$ cat src/rtl/seg_pkg.sv
// seg_pkg: shared scan states, anode patterns and hex segment table for seg_scan.
package seg_pkg;
  typedef enum logic {BLANK, DRIVE} state_t;
  typedef struct packed {
    logic [15:0] data;
    logic [3:0]  dp;
    logic [3:0]  blank;
  } disp_t;
  localparam logic [3:0] AN_OFF = 4'b1111;
  localparam logic [3:0] AN_PAT [4] = '{4'b1110, 4'b1101, 4'b1011, 4'b0111};
  localparam logic [6:0] SEG_TAB [16] = '{
    7'h40, 7'h79, 7'h24, 7'h30, 7'h19, 7'h12, 7'h02, 7'h78,
    7'h00, 7'h10, 7'h08, 7'h03, 7'h46, 7'h21, 7'h06, 7'h0E
  };
endpackage

$ cat src/rtl/seg_scan_hex7seg.sv
// hex7seg: active-low seven-segment decode of one hex nibble.
module hex7seg
  import seg_pkg::*;
(
  input  logic [3:0] hex,
  output logic [6:0] seg
);
  assign seg = SEG_TAB[hex];
endmodule

$ cat src/rtl/seg_scan.sv
// seg_scan: four-digit multiplexed seven-segment scanner with blanking dead time
// and a frame-synchronous shadow register so a frame never shows mixed data.
module seg_scan #(
  parameter int DIV   = 2500,
  parameter int BLANK = 8
) (
  input  logic        scan_clk,
  input  logic        rst_n,
  input  logic [15:0] data,
  input  logic [3:0]  dp,
  input  logic [3:0]  blank,
  input  logic        load,
  output logic [3:0]  AN,
  output logic [7:0]  SEG,
  output logic        pending,
  output logic        frame_sync
);
  import seg_pkg::*;
  logic [15:0] cnt, cnt_n;
  logic [1:0]  dig, dig_n;
  state_t      state, state_n;
  disp_t       shadow, active, active_n, in_w;
  logic        boundary, slot_end;
  logic [3:0]  nib;
  logic [6:0]  hex_seg;
  assign in_w     = {data, dp, blank};
  assign boundary = cnt == 16'd0 && dig == 2'd3;
  assign slot_end = cnt == 16'(DIV - 1);
  assign cnt_n    = slot_end ? 16'd0 : cnt + 16'd1;
  assign dig_n    = slot_end ? dig - 2'd1 : dig;
  assign state_n  = slot_end ? seg_pkg::BLANK : (cnt_n == 16'(BLANK) ? seg_pkg::DRIVE : state);
  // A load in the boundary cycle itself goes straight to the active register.
  assign active_n = boundary ? (load ? in_w : (pending ? shadow : active)) : active;
  assign nib      = active_n.data[{dig_n, 2'b00} +: 4];
  hex7seg u_hex (.hex(nib), .seg(hex_seg));
  always_ff @(posedge scan_clk or negedge rst_n) begin
    if (!rst_n) begin
      cnt        <= '0;
      dig        <= 2'd3;
      state      <= seg_pkg::BLANK;
      shadow     <= '0;
      active     <= '0;
      pending    <= 1'b0;
      AN         <= AN_OFF;
      SEG        <= 8'hFF;
      frame_sync <= 1'b0;
    end else begin
      cnt        <= cnt_n;
      dig        <= dig_n;
      state      <= state_n;
      active     <= active_n;
      shadow     <= (load && !boundary) ? in_w : shadow;
      pending    <= boundary ? 1'b0 : (pending | load);
      AN         <= state_n == seg_pkg::DRIVE ? AN_PAT[dig_n] : AN_OFF;
      SEG        <= (state_n == seg_pkg::BLANK || active_n.blank[dig_n]) ? 8'hFF : {~active_n.dp[dig_n], hex_seg};
      frame_sync <= state_n == seg_pkg::DRIVE && dig_n == 2'd0;
    end
  end
endmodule
$ cat config.mk
export PLATFORM = asap7
export DESIGN_NAME = seg_scan
export DESIGN_NICKNAME = d
export VERILOG_FILES = /design/src/rtl/seg_pkg.sv /design/src/rtl/seg_scan_hex7seg.sv /design/src/rtl/seg_scan.sv
export SDC_FILE = /design/constraint.sdc
export NUM_CORES = 1
export LEC_CHECK = 0
export BUFFER_PORTS_ARGS = -buffer_cell BUFx2_ASAP7_75t_R
export CAP_MARGIN = 20
export CORE_MARGIN = 1
export CORE_UTILIZATION = 44
export CORNER = BC
export CTS_CLUSTER_SIZE = 20
export DETAILED_ROUTE_END_ITERATION = 10
export PLACE_DENSITY = 0.66
export SLEW_MARGIN = 15
export SYNTH_ARGS = -nofsm -noshare
export SYNTH_HDL_FRONTEND = slang
export SYNTH_HIERARCHICAL = 1
export SYNTH_MINIMUM_KEEP_SIZE = 0
export SYNTH_SLANG_ARGS = --single-unit
$ cat constraint.sdc
# times in ps, capacitances in fF
create_clock -name scan_clk -period 320 [get_ports scan_clk]
set_input_delay 16 -clock scan_clk [delete_from_list [all_inputs] [get_ports scan_clk]]
set_output_delay 16 -clock scan_clk [all_outputs]
set_load 0.5 [all_outputs]
### Word level (Yosys, flattened, before mapping)

Memories as Yosys holds them, arrays and structs flattened.
Cells that the tools add are included.

* add/sub/neg operators: 2
* multiply operators: 0
* div/mod/pow operators: 0
* order comparisons: 3
* eq/ne operators: 3
* shifts and indexed selects: 1
* multiplexer cells: 19
* bitwise logic cells: 5
* reductions and logical operators: 7

Operators by type and width (number)
* $mux W24: 3
* $add A16 B1 Y16 const B: 1
* $eq A16 B12 Y1 const B: 1
* $eq A16 B4 Y1 const B: 1
* $logic_not A16 Y1: 1
* $mux W16: 1
* $shiftx A16 B5 Y4: 1
* $mux W7: 2
* $mux W4: 3
* $bmux W4 S2: 1
* $mux W8: 1
* $ge A5 B5 Y1 const B: 1
* $mux W1: 5
* $not A4 Y5: 1
* $bmux W1 S2: 2
* $ge A3 B3 Y1 const B: 1
* $logic_and A1 B1 Y1: 3
* $lt A2 B3 Y1 const B: 1
* $not A2 Y3: 1
* $eq A2 B2 Y1 const B: 1
* $logic_not A2 Y1: 1
* $mux W2: 1
* $not A1 Y1: 2
* $sub A2 B1 Y2 const B: 1
* other kinds (3): 3

* bits in registers: 81
* latch bits: 0
* bits in writable memories: 0
* bits in read-only memories: 112
* bits of input ports: 27
* output and inout port bits: 14
* logic and storage cells: 54
* memories: 1

Memory list
* (name not given): words 16, width 7, read ports 1, clocked after memory_dff 0, write ports 0, RTL line seg_scan_hex7seg.sv:8 `assign seg = SEG_TAB[hex];`

### Depth between registers and ports, before layout

Gate-level depths: netlist of the first run.

* depth after elaboration: 9
* mapped depth: 15
* gate-level depth less buffers: 12

### Modules after synthesis

Netlist of the first run, hierarchy kept.

By module, submodules not included
* seg_scan: times used 1, cells each 408, area an instance 63.058 µm²
* hex7seg: times used 1, cells each 32, area an instance 3.164 µm²

### Least setup slack after synthesis of the first run

OpenSTA, ideal clock, no wires.

* kind: flip-flop to flip-flop
* start: register cnt[0]
* end: register SEG[6]
* library setup time: 14.6 ps
* arrival time: 324.5 ps
* data required time: 305.4 ps
* setup slack: -19.1 ps
* cell stages (with the launch flop): 14
* buffers on the path: 1
* clock period less this slack: 339.1 ps
* cells stage by stage: DFFASRHQNx1 INVx1 OR4x1 OR3x1 BUFx3 AO22x1 AO21x1 OA211x2 AO221x1 INVx2 AND2x2 AND3x1 AO21x1 OR2x2

RTL lines
* start: declaration: RTL line seg_scan.sv:19 `logic [15:0] cnt, cnt_n;`
* start signal: assignment: RTL line seg_scan.sv:48 `cnt <= cnt_n;`
* end signal: assignment: RTL line seg_scan.sv:55 `SEG <= (state_n == seg_pkg::BLANK || active_n.blank[dig_n]) ? 8'hFF : {~active_n.dp[dig_n], hex_seg};`
* end: declaration: RTL line seg_scan.sv:14 `output logic [7:0] SEG,`

==> results of run 1 <==
-- timing repair --
item,in CTS,in global routing
gates resized for setup,7,2
hold endpoints to repair,54,0
setup endpoints to repair,7,7
hold buffers,51,0
gates cloned,0,2
setup buffers,8,8
pin swaps,7,6
-- synthesized netlist by cell type (9+ instances only) --
master	instances	area [um2]
DFFASRHQNx1_ASAP7_75t_R	81	30.7
INVx1_ASAP7_75t_R	51	2.23
AO21x1_ASAP7_75t_R	45	3.94
NOR2x1_ASAP7_75t_R	23	2.01
AO22x1_ASAP7_75t_R	21	2.76
AND3x1_ASAP7_75t_R	18	1.57
NAND2x1_ASAP7_75t_R	16	1.40
OAI22x1_ASAP7_75t_R	15	2.19
OR2x2_ASAP7_75t_R	15	1.31
AND2x2_ASAP7_75t_R	13	1.14
BUFx2_ASAP7_75t_R	13	0.948
OAI21x1_ASAP7_75t_R	13	1.52
OR3x1_ASAP7_75t_R	11	0.962
XOR2x2_ASAP7_75t_R	9	1.44
-- where the power goes --
part           leakage [nW]  internal (mW)  switching, mW  total [mW]
clock network          1.09         0.0829          0.143       0.226
registers              9.21          0.293         0.0120       0.305
logic                  39.3         0.0567         0.0581       0.115
total                  49.6          0.433          0.213       0.646
-- sequential cells by signal, summed over array words and instances, names as in the netlist --
signal and count:
AN 4, SEG 8, active 24, cnt 16, dig 2, frame_sync 1, pending 1, shadow 24
state 1
-- worst paths after layout --
kind / startpoint / to / cells after the start
min: data[3] / shadow[11] / 4
max in group asynchronous: rst_n / cnt[0] / 3
min reg2reg: cnt[0] / cnt[0] / 1
max: cnt[12] / SEG[5] / 14
min in group asynchronous: rst_n / shadow[16] / 2
max reg2reg: cnt[12] / SEG[5] / 14
-- worst max-delay path: cells and delay by family (launching register included) --
kind | cells | cell delay [ps]
AO/OA/AOI/OAI | 5 | 82
buffers and inverters | 3 | 54
flip-flops | 1 | 46
AND/OR/NAND/NOR | 6 | 121
-- final cells by class --
type	count	area, um2
Tie cell	81	3.54
Sequential cell	81	30.7
Clock inverter	6	0.496
Tap cell	90	2.62
Timing Repair Buffer	159	13.1
Clock buffer	10	0.991
Inverter	53	2.43
Fill cell	781	63.2
Multi-Input combinational cell	281	31.2
-- layout by cell type, fill, tap and decap left out, types with 4 or more instances in the layout --
| master | instances |
|---|---|
| BUFx2_ASAP7_75t_R | 93 |
| DFFASRHQNx1_ASAP7_75t_R | 81 |
| TIEHIx1_ASAP7_75t_R | 81 |
| BUFx3_ASAP7_75t_R | 58 |
| INVx1_ASAP7_75t_R | 49 |
| AO21x1_ASAP7_75t_R | 45 |
| NOR2x1_ASAP7_75t_R | 23 |
| AO22x1_ASAP7_75t_R | 19 |
| AND3x1_ASAP7_75t_R | 18 |
| NAND2x1_ASAP7_75t_R | 16 |
| OR2x2_ASAP7_75t_R | 15 |
| OAI22x1_ASAP7_75t_R | 15 |
| OAI21x1_ASAP7_75t_R | 13 |
| OR3x1_ASAP7_75t_R | 11 |
| AND2x2_ASAP7_75t_R | 11 |
| XOR2x2_ASAP7_75t_R | 9 |
| BUFx4_ASAP7_75t_R | 9 |
| BUFx6f_ASAP7_75t_R | 9 |
| OA211x2_ASAP7_75t_R | 8 |
| OR2x4_ASAP7_75t_R | 6 |
| AOI21x1_ASAP7_75t_R | 6 |
| AO221x1_ASAP7_75t_R | 6 |
| OR3x4_ASAP7_75t_R | 5 |
| OA21x2_ASAP7_75t_R | 5 |
| OR4x2_ASAP7_75t_R | 4 |
| OA22x2_ASAP7_75t_R | 4 |
| INVx3_ASAP7_75t_R | 4 |
-- layer usage --
layer | global-route usage [%] | vias to the layer above
M7 | 0 | -
M6 | 0 | 0
M5 | 2.71 | 0
M4 | 2.10 | 40
M3 | 18.4 | 297
M2 | 19.0 | 2861
M1 | - | 1914
-- logic make-up (layout without fill, tap and decap cells) --
group	after synthesis	in the layout	share of synthesized area (%)
adder cells (fa/ha/maj)	1	1	0.198
buffers and inverters	78	228	7.00
XOR/XNOR	11	11	2.66
AND/OR/NAND/NOR	130	131	18.9
flip-flops	81	81	46.4
other	1	81	0.0661
AO/OA/AOI/OAI	138	138	24.8
==> results.cfg, run 1 <==
[timing]
finalWorstSetupSlack_ps = -0.589
slew-limit-headroom_pct = 42.9
final.setup.tns_ps = -0.589
setup-violations-final = 1
timing.clock.skew_ps = 3.48
max_freq_mhz = 3120
post-route-min-period_ps = 321
fin_hold_ws_ps = 2.51
min_period_over_period_pct = 100
rsz0062_at_grt = yes
final_hold_viols = 0
final_max_slew_viol_count = 0
least_margin_pin_slew_ps = 183

[synth]
synth_sequential_area_ratio_pct = 46.4
yosys_most_used_dff = DFFASRHQNx1_ASAP7_75t_R
async_flop_share_pct = 100
mappedNetlistArea_um2 = 66.2
register_bit_count_reported_by_yosys = 81
syn-mean-instance-area_um2 = 0.151
yosysUniqueCellTypes = 47
netlist_instances = 440
yosys_warnings = 33

[finish]
layout.cells.non_filler = 761
nets = 693
areaGrowthSynthToFinish_pct = 28.4
antenna_cells_inserted = 0
finished_core_util_pct = 57.4
fin_area_um2 = 85.1
final_layout_size_suffix_gt1_share_pct = 40.1

[global_route]
grt_start_max_net_pins = 43
global_route.usage.total_pct = 8.70
number_of_global_route_vias_before_repair = 4780
global_route_wire_length_before_repair_mm = 2.30
grt_overflow_total = 0

[power]
p_per_area_mw_per_mm2 = 7590
power_mw = 0.646
peak_ir_drop_on_the_vdd_network_mv = 2.77
leakage_nw = 49.6

[worst_setup_path]
path_cells = BUFx3 > AND4x1 > NAND3x1 > OR4x2 > BUFx3 > OAI22x1 > AO21x1 > OA22x2 > AO222x2 > BUFx6f > AND2x4 > AND3x1 > AO21x1 > OR2x2
criticalPathCategory = register to register
start_kind = register
timing.critical_path.required_ps = 356
critPathCaptureType = register
delay_contributed_by_the_slowest_stage_of_the_critical_path_ps = 47
setup.reg_to_reg.worst_slack_ps = -0.6
slowest_stage = DFFASRHQNx1_ASAP7_75t_R
critical_path_arrival_ps = 356
worstPathMaxFanout = 9

[clocking]
ctsRootBufferMaster = BUFx4_ASAP7_75t_R
cts.path.max_buffers = 2
cts_num_sinks = 81
num_cts_buffers = 9
cts_tree = done
ctsHtreeMaxLevel = 3
clkTransAtPathRegs_ps = 20
clock_latency_ps = 49

[placement]
placement.io_buffers = 40
gpl.final_weighted_congestion = 0.554
dp_hpwl_mm = 1.02
placement_cell_area_um2 = 78.1
post-place-cells = 676
dp_slack_ps = -15.1

[outcome]
violations = setup timing
status = complete, but fails checks

[floorplanning]
initial_utilization_pct = 44.7
placeableCoreArea_um2 = 148
dieWidth_um = 14.3
die_area_um2 = 204
i_o_pin_count = 41
rows = 45
die_y_um = 14.3

[routing]
count_of_unresolved_drc_violations_after_routing = 0
finalWirelength_mm = 1.47
top_layer_used = M5
detailroute.via_count = 5112
detail_route.wl_per_cell_um = 1.93
postRouteAntennaNets = 0
route.layer.m2.wl_um = 534
drt-vias-per-instance = 6.72
length_of_routed_m4_wiring_um = 130
drtPass1Iterations = 4
detailroute.wirelength.m3_um = 759
drt_first_iter_violations = 99

[worst_hold_path]
hp-class = primary input to register

[flow_run]
max_cap_viol_count = 0
Note: power is estimated with default switching activity, not from simulation.
==> run 2, diff against run 1 <==
--- a/config.mk
+++ b/config.mk
@@ -13,6 +13,7 @@
 export CTS_CLUSTER_SIZE = 20
 export DETAILED_ROUTE_END_ITERATION = 10
 export PLACE_DENSITY = 0.66
+export SKIP_CTS_REPAIR_TIMING = 1
 export SLEW_MARGIN = 15
 export SYNTH_ARGS = -nofsm -noshare
 export SYNTH_HDL_FRONTEND = slang
==> results.cfg, run 2 (synthesis gave the netlist of run 1 again) <==
[worst_setup_path]
critPathCaptureType = register
worstPathMaxFanout = 8
timing.critical_path.required_ps = 365
r2r_start = cnt[14]
setup.reg_to_reg.worst_slack_ps = -3
critical_path_arrival_ps = 368
crit-reg2reg-capture = SEG[0]
r2r.worst_path.cells = 15
start_kind = register
criticalPathCategory = register to register

[routing]
detailroute.via_count = 5110
postRouteAntennaNets = 0
drt-vias-per-instance = 6.74
drtPass1Iterations = 4
drt_first_iter_violations = 100
count_of_unresolved_drc_violations_after_routing = 0
finalWirelength_mm = 1.45
detail_route.wl_per_cell_um = 1.92

[floorplanning]
i_o_pin_count = 41
dieWidth_um = 14.3
placeableCoreArea_um2 = 148
initial_utilization_pct = 44.7
rows = 45
die_area_um2 = 204
die_y_um = 14.3

[timing]
max_freq_mhz = 3100
least_margin_pin_slew_ps = 182
post-route-min-period_ps = 323
min_period_over_period_pct = 101
timing.clock.skew_ps = 3.91
slew-limit-headroom_pct = 43.2
final_hold_viols = 0
final_max_slew_viol_count = 0
fin_hold_ws_ps = 2.07
finalWorstSetupSlack_ps = -2.61
setup-violations-final = 3
rsz0062_at_grt = yes

[clocking]
clock_latency_ps = 49
num_cts_buffers = 9
clkTransAtPathRegs_ps = 21
cts_num_sinks = 81
ctsRootBufferMaster = BUFx4_ASAP7_75t_R
cts.path.max_buffers = 2
ctsHtreeMaxLevel = 3
cts_tree = done

[outcome]
status = complete, but fails checks
violations = setup timing

[finish]
fill_cells = 793
areaGrowthSynthToFinish_pct = 28.2
top_regs = active (24), shadow (24), cnt (16)
nets = 690
layout.cells.non_filler = 758
antenna_cells_inserted = 0
layout_common_cells = 92 x BUFx2_ASAP7_75t_R, 81 x DFFASRHQNx1_ASAP7_75t_R, 81 x TIEHIx1_ASAP7_75t_R, 56 x BUFx3_ASAP7_75t_R, 49 x INVx1_ASAP7_75t_R
final_layout_size_suffix_gt1_share_pct = 39.8
mostFrequentLayoutCell = BUFx2_ASAP7_75t_R

[power]
leakage_nw = 49.6
p_per_area_mw_per_mm2 = 7580
peak_ir_drop_on_the_vdd_network_mv = 2.76

[worst_hold_path]
hold_sp = data[3]
hp-class = primary input to register
worstHoldPathCells = 4
worst_hold_path.endpoint = shadow[11]

[placement]
gpl.final_weighted_congestion = 0.554
dp_hpwl_mm = 1.02
placement.io_buffers = 40
post-place-cells = 676
dp_slack_ps = -15.1

[global_route]
grt_start_max_net_pins = 43
number_of_global_route_vias_before_repair = 4475
global_route_wire_length_before_repair_mm = 2.20
global_route.usage.total_pct = 8.36
grt_overflow_total = 0

[flow_run]
max_cap_viol_count = 0
-- run 2: cell count changes in the layout (fill, tap and decap cells not counted), sizes merged --
cell,change
BUF,-3
-- run 2: per-stage QoR --
stage / power [mW] / utilization (%) / TNS [ps] / area (um2)
6_report: 0.644 / 57.3 / -3.88 / 84.9
5_1_grt: 0.665 / 57.3 / -37.3 / 84.9
3_5_place_dp: 0.413 / 52.7 / -77.0 / 78.1
2_1_floorplan: 0.381 / - / -68.7 / 69.9
4_1_cts: 0.633 / 53.7 / -88.7 / 79.6
3_3_place_gp: 0.412 / 52.7 / -39.8 / 78.1
-- run 2: worst max path at each step --
stage,start,end,slack (ps),cells past startpoint
5_1_grt,cnt[14],SEG[0],-9,15
6_report,cnt[14],SEG[0],-3,15
2_1_floorplan,cnt[0],SEG[6],-13,13
4_1_cts,cnt[14],SEG[6],-16,13
3_3_place_gp,dig[0],SEG[0],-8,13
3_5_place_dp,cnt[14],SEG[6],-15,13
-- run 2: per-layer routing --
layer  track usage [%]  vias to the layer above  wire, um
M7                   0                        -         0
M6                   0                        0         0
M5                2.41                        0        38
M4                1.99                       38       136
M3                17.6                      326       744
M2                18.7                     2838       533
M1                   -                     1908         -
-- run 2: critical path, cell delays in order (launching register included) --
cell and delay, ps:
DFFASRHQNx1_ASAP7_75t_R 49, BUFx3_ASAP7_75t_R 18, AND4x1_ASAP7_75t_R 26, NAND3x1_ASAP7_75t_R 11, OR4x2_ASAP7_75t_R 39, BUFx3_ASAP7_75t_R 17
OAI22x1_ASAP7_75t_R 9, AO21x1_ASAP7_75t_R 18, OA211x2_ASAP7_75t_R 19, AO221x1_ASAP7_75t_R 17, BUFx6f_ASAP7_75t_R 17, INVx6_ASAP7_75t_R 6
AND2x4_ASAP7_75t_R 14, AO32x1_ASAP7_75t_R 22, AO21x2_ASAP7_75t_R 18, OR2x2_ASAP7_75t_R 16
-- run 2: area by class of cell --
| cell class | count | area, um2 | area share [%] |
|---|---|---|---|
| multi-input combinational | 281 | 31.2 | 36.7 |
| sequential | 81 | 30.7 | 36.2 |
| timing repair buffer | 156 | 13.0 | 15.3 |
| tie | 81 | 3.54 | 4.17 |
| tap | 90 | 2.62 | 3.09 |
| inverter | 53 | 2.43 | 2.87 |
| clock buffer | 10 | 0.991 | 1.17 |
| clock inverter | 6 | 0.496 | 0.584 |
-- run 2: report_power, final --
group          internal, mW  switching, mW
combinational        0.0561         0.0579
sequential            0.293         0.0120
clock                0.0828          0.142
total                 0.432          0.211
==> run 3, diff against run 2 <==
--- a/config.mk
+++ b/config.mk
@@ -12,6 +12,7 @@
 export CORNER = BC
 export CTS_CLUSTER_SIZE = 20
 export DETAILED_ROUTE_END_ITERATION = 10
+export HOLD_SLACK_MARGIN = 5.0
 export PLACE_DENSITY = 0.66
 export SKIP_CTS_REPAIR_TIMING = 1
 export SLEW_MARGIN = 15
==> constraint.sdc (replaced) <==
# times in ps, capacitances in fF
create_clock -name scan_clk -period 320 [get_ports scan_clk]
set_input_delay 32 -clock scan_clk [delete_from_list [all_inputs] [get_ports scan_clk]]
set_output_delay 32 -clock scan_clk [all_outputs]
set_load 1 [all_outputs]
==> results.cfg, run 3 (synthesis gave the netlist of run 1 again) <==
[clocking]
ctsHtreeMaxLevel = 3
cts.path.max_buffers = 2
clock_latency_ps = 48
num_cts_buffers = 9
cts_tree = done
cts_num_sinks = 81
ctsRootBufferMaster = BUFx4_ASAP7_75t_R
clkTransAtPathRegs_ps = 18

[timing]
min_period_over_period_pct = 101
setup-violations-final = 2
rsz0062_at_grt = yes
timing.clock.skew_ps = 3.02
least_margin_pin_slew_ps = 126
fin_hold_ws_ps = 8.58
finalWorstSetupSlack_ps = -3.33
max_freq_mhz = 3090
post-route-min-period_ps = 323
final_hold_viols = 0
final_max_slew_viol_count = 0
slew-limit-headroom_pct = 60.8

[finish]
top_regs = active (24), shadow (24), cnt (16)
areaGrowthSynthToFinish_pct = 26.4
fin_area_um2 = 83.7
layout.cells.non_filler = 738
final_layout_size_suffix_gt1_share_pct = 38.1
nets = 670
antenna_cells_inserted = 0
layout_common_cells = 81 x DFFASRHQNx1_ASAP7_75t_R, 81 x TIEHIx1_ASAP7_75t_R, 75 x BUFx2_ASAP7_75t_R, 53 x BUFx3_ASAP7_75t_R, 49 x INVx1_ASAP7_75t_R

[placement]
gpl.final_weighted_congestion = 0.558
dp_hpwl_mm = 1.02
placement.io_buffers = 40
post-place-cells = 677
placement_cell_area_um2 = 78.1

[power]
leakage_nw = 48.5
peak_ir_drop_on_the_vdd_network_mv = 3.00
power.combinational.fraction_pct = 16.1
swShare_pct = 29.9
internal-power_mw = 0.479
p_per_area_mw_per_mm2 = 8160
pwr-share-clk_pct = 39.2
power.sequential.fraction_pct = 44.7
power_switching_mw = 0.204

[routing]
route.layer.m2.wl_um = 532
drt-vias-per-instance = 6.57
drtPass1Iterations = 3
detailroute.wirelength.m3_um = 695
detail_route.wl_per_cell_um = 1.85
finalWirelength_mm = 1.37
length_of_routed_m4_wiring_um = 100
count_of_unresolved_drc_violations_after_routing = 0
drt_first_iter_violations = 153
detailroute.via_count = 4851
postRouteAntennaNets = 0

[outcome]
status = complete, but fails checks
violations = setup timing

[worst_setup_path]
criticalPathCategory = register to register
cp_common_cell = AO21x1_ASAP7_75t_R
path_cells = AND4x2 > NAND3x1 > OR3x1 > BUFx3 > BUFx6f > AO22x2 > AO21x1 > OA211x2 > AO221x2 > INVx2 > AND2x4 > AND3x1 > AO21x1 > OR2x2
r2r.worst_path.cells = 14
timing.critical_path.required_ps = 355
critPathCaptureType = register
delay_contributed_by_the_slowest_stage_of_the_critical_path_ps = 45
slowest_stage = DFFASRHQNx1_ASAP7_75t_R
worstPathMaxFanout = 8
start_kind = register
critical_path_arrival_ps = 359

[floorplanning]
die_y_um = 14.3
initial_utilization_pct = 44.7
rows = 45
dieWidth_um = 14.3
i_o_pin_count = 41
placeableCoreArea_um2 = 148
die_area_um2 = 204

[global_route]
global_route_wire_length_before_repair_mm = 2.20
global_route.usage.total_pct = 8.37
grt_overflow_total = 0
grt_start_max_net_pins = 31
number_of_global_route_vias_before_repair = 4494

[worst_hold_path]
worstHoldPathCells = 3
hp-class = primary input to register

[flow_run]
max_cap_viol_count = 0
==> run 3: changes by cell type in the layout (fill, tap and decap cells not counted), sizes merged <==
| cell | change |
|---|---|
| AND4 | -1 |
| INV | -3 |
| BUF | -16 |
==> run 3: power by group through the flow <==
stage               clock network (mW)  registers [mW]  logic (mW)
CTS                              0.272           0.306       0.100
global placement                     0           0.314      0.0990
floorplan                            0           0.312      0.0698
detailed placement                   0           0.314      0.0997
global route                     0.284           0.306       0.116
finish                           0.268           0.306       0.110
==> run 3: layout make-up <==
| cell class | instances | area (um2) |
|---|---|---|
| Tap cell | 90 | 2.62 |
| Fill cell | 773 | 64.6 |
| Clock inverter | 3 | 0.248 |
| Clock buffer | 13 | 1.63 |
| Inverter | 53 | 2.43 |
| Sequential cell | 81 | 30.7 |
| Tie cell | 81 | 3.54 |
| Multi-Input combinational cell | 280 | 31.1 |
| Timing Repair Buffer | 137 | 11.5 |
==> run 3: through the flow <==
step	setup WS, ps	util [%]	total power, mW	TNS (ps)
floorplan	-12.5	-	0.382	-68.7
global placement	-0.881	52.7	0.413	-0.881
detailed placement	-4.11	52.7	0.413	-15.0
CTS	-7.27	54.0	0.678	-35.9
global route	-9.49	56.5	0.706	-46.9
finish	-3.33	56.5	0.683	-5.29
==> run 3: worst paths after layout <==
check | start | endpoint | slack (ps)
min in group asynchronous | rst_n | cnt[1] | 12
max | cnt[4] | SEG[5] | -3
max reg2reg | cnt[4] | SEG[5] | -3
max in group asynchronous | rst_n | active[0] | 236
min reg2reg | shadow[2] | shadow[2] | 49
min | data[4] | shadow[12] | 9
==> run 3: critical path, delay by kind of cell (launching register included) <==
kind            cells  cell delay (ps)
compound gates      5              101
buf+inv             3               46
flops               1               45
simple gates        6              115
==> run 3: per-layer routing <==
layer | track usage, % | part of all wire (%)
M7 | 0 | 0
M4 | 1.72 | 7.3
M2 | 19.1 | 39
M3 | 17.1 | 51
M5 | 2.93 | 2.7
M6 | 0 | 0
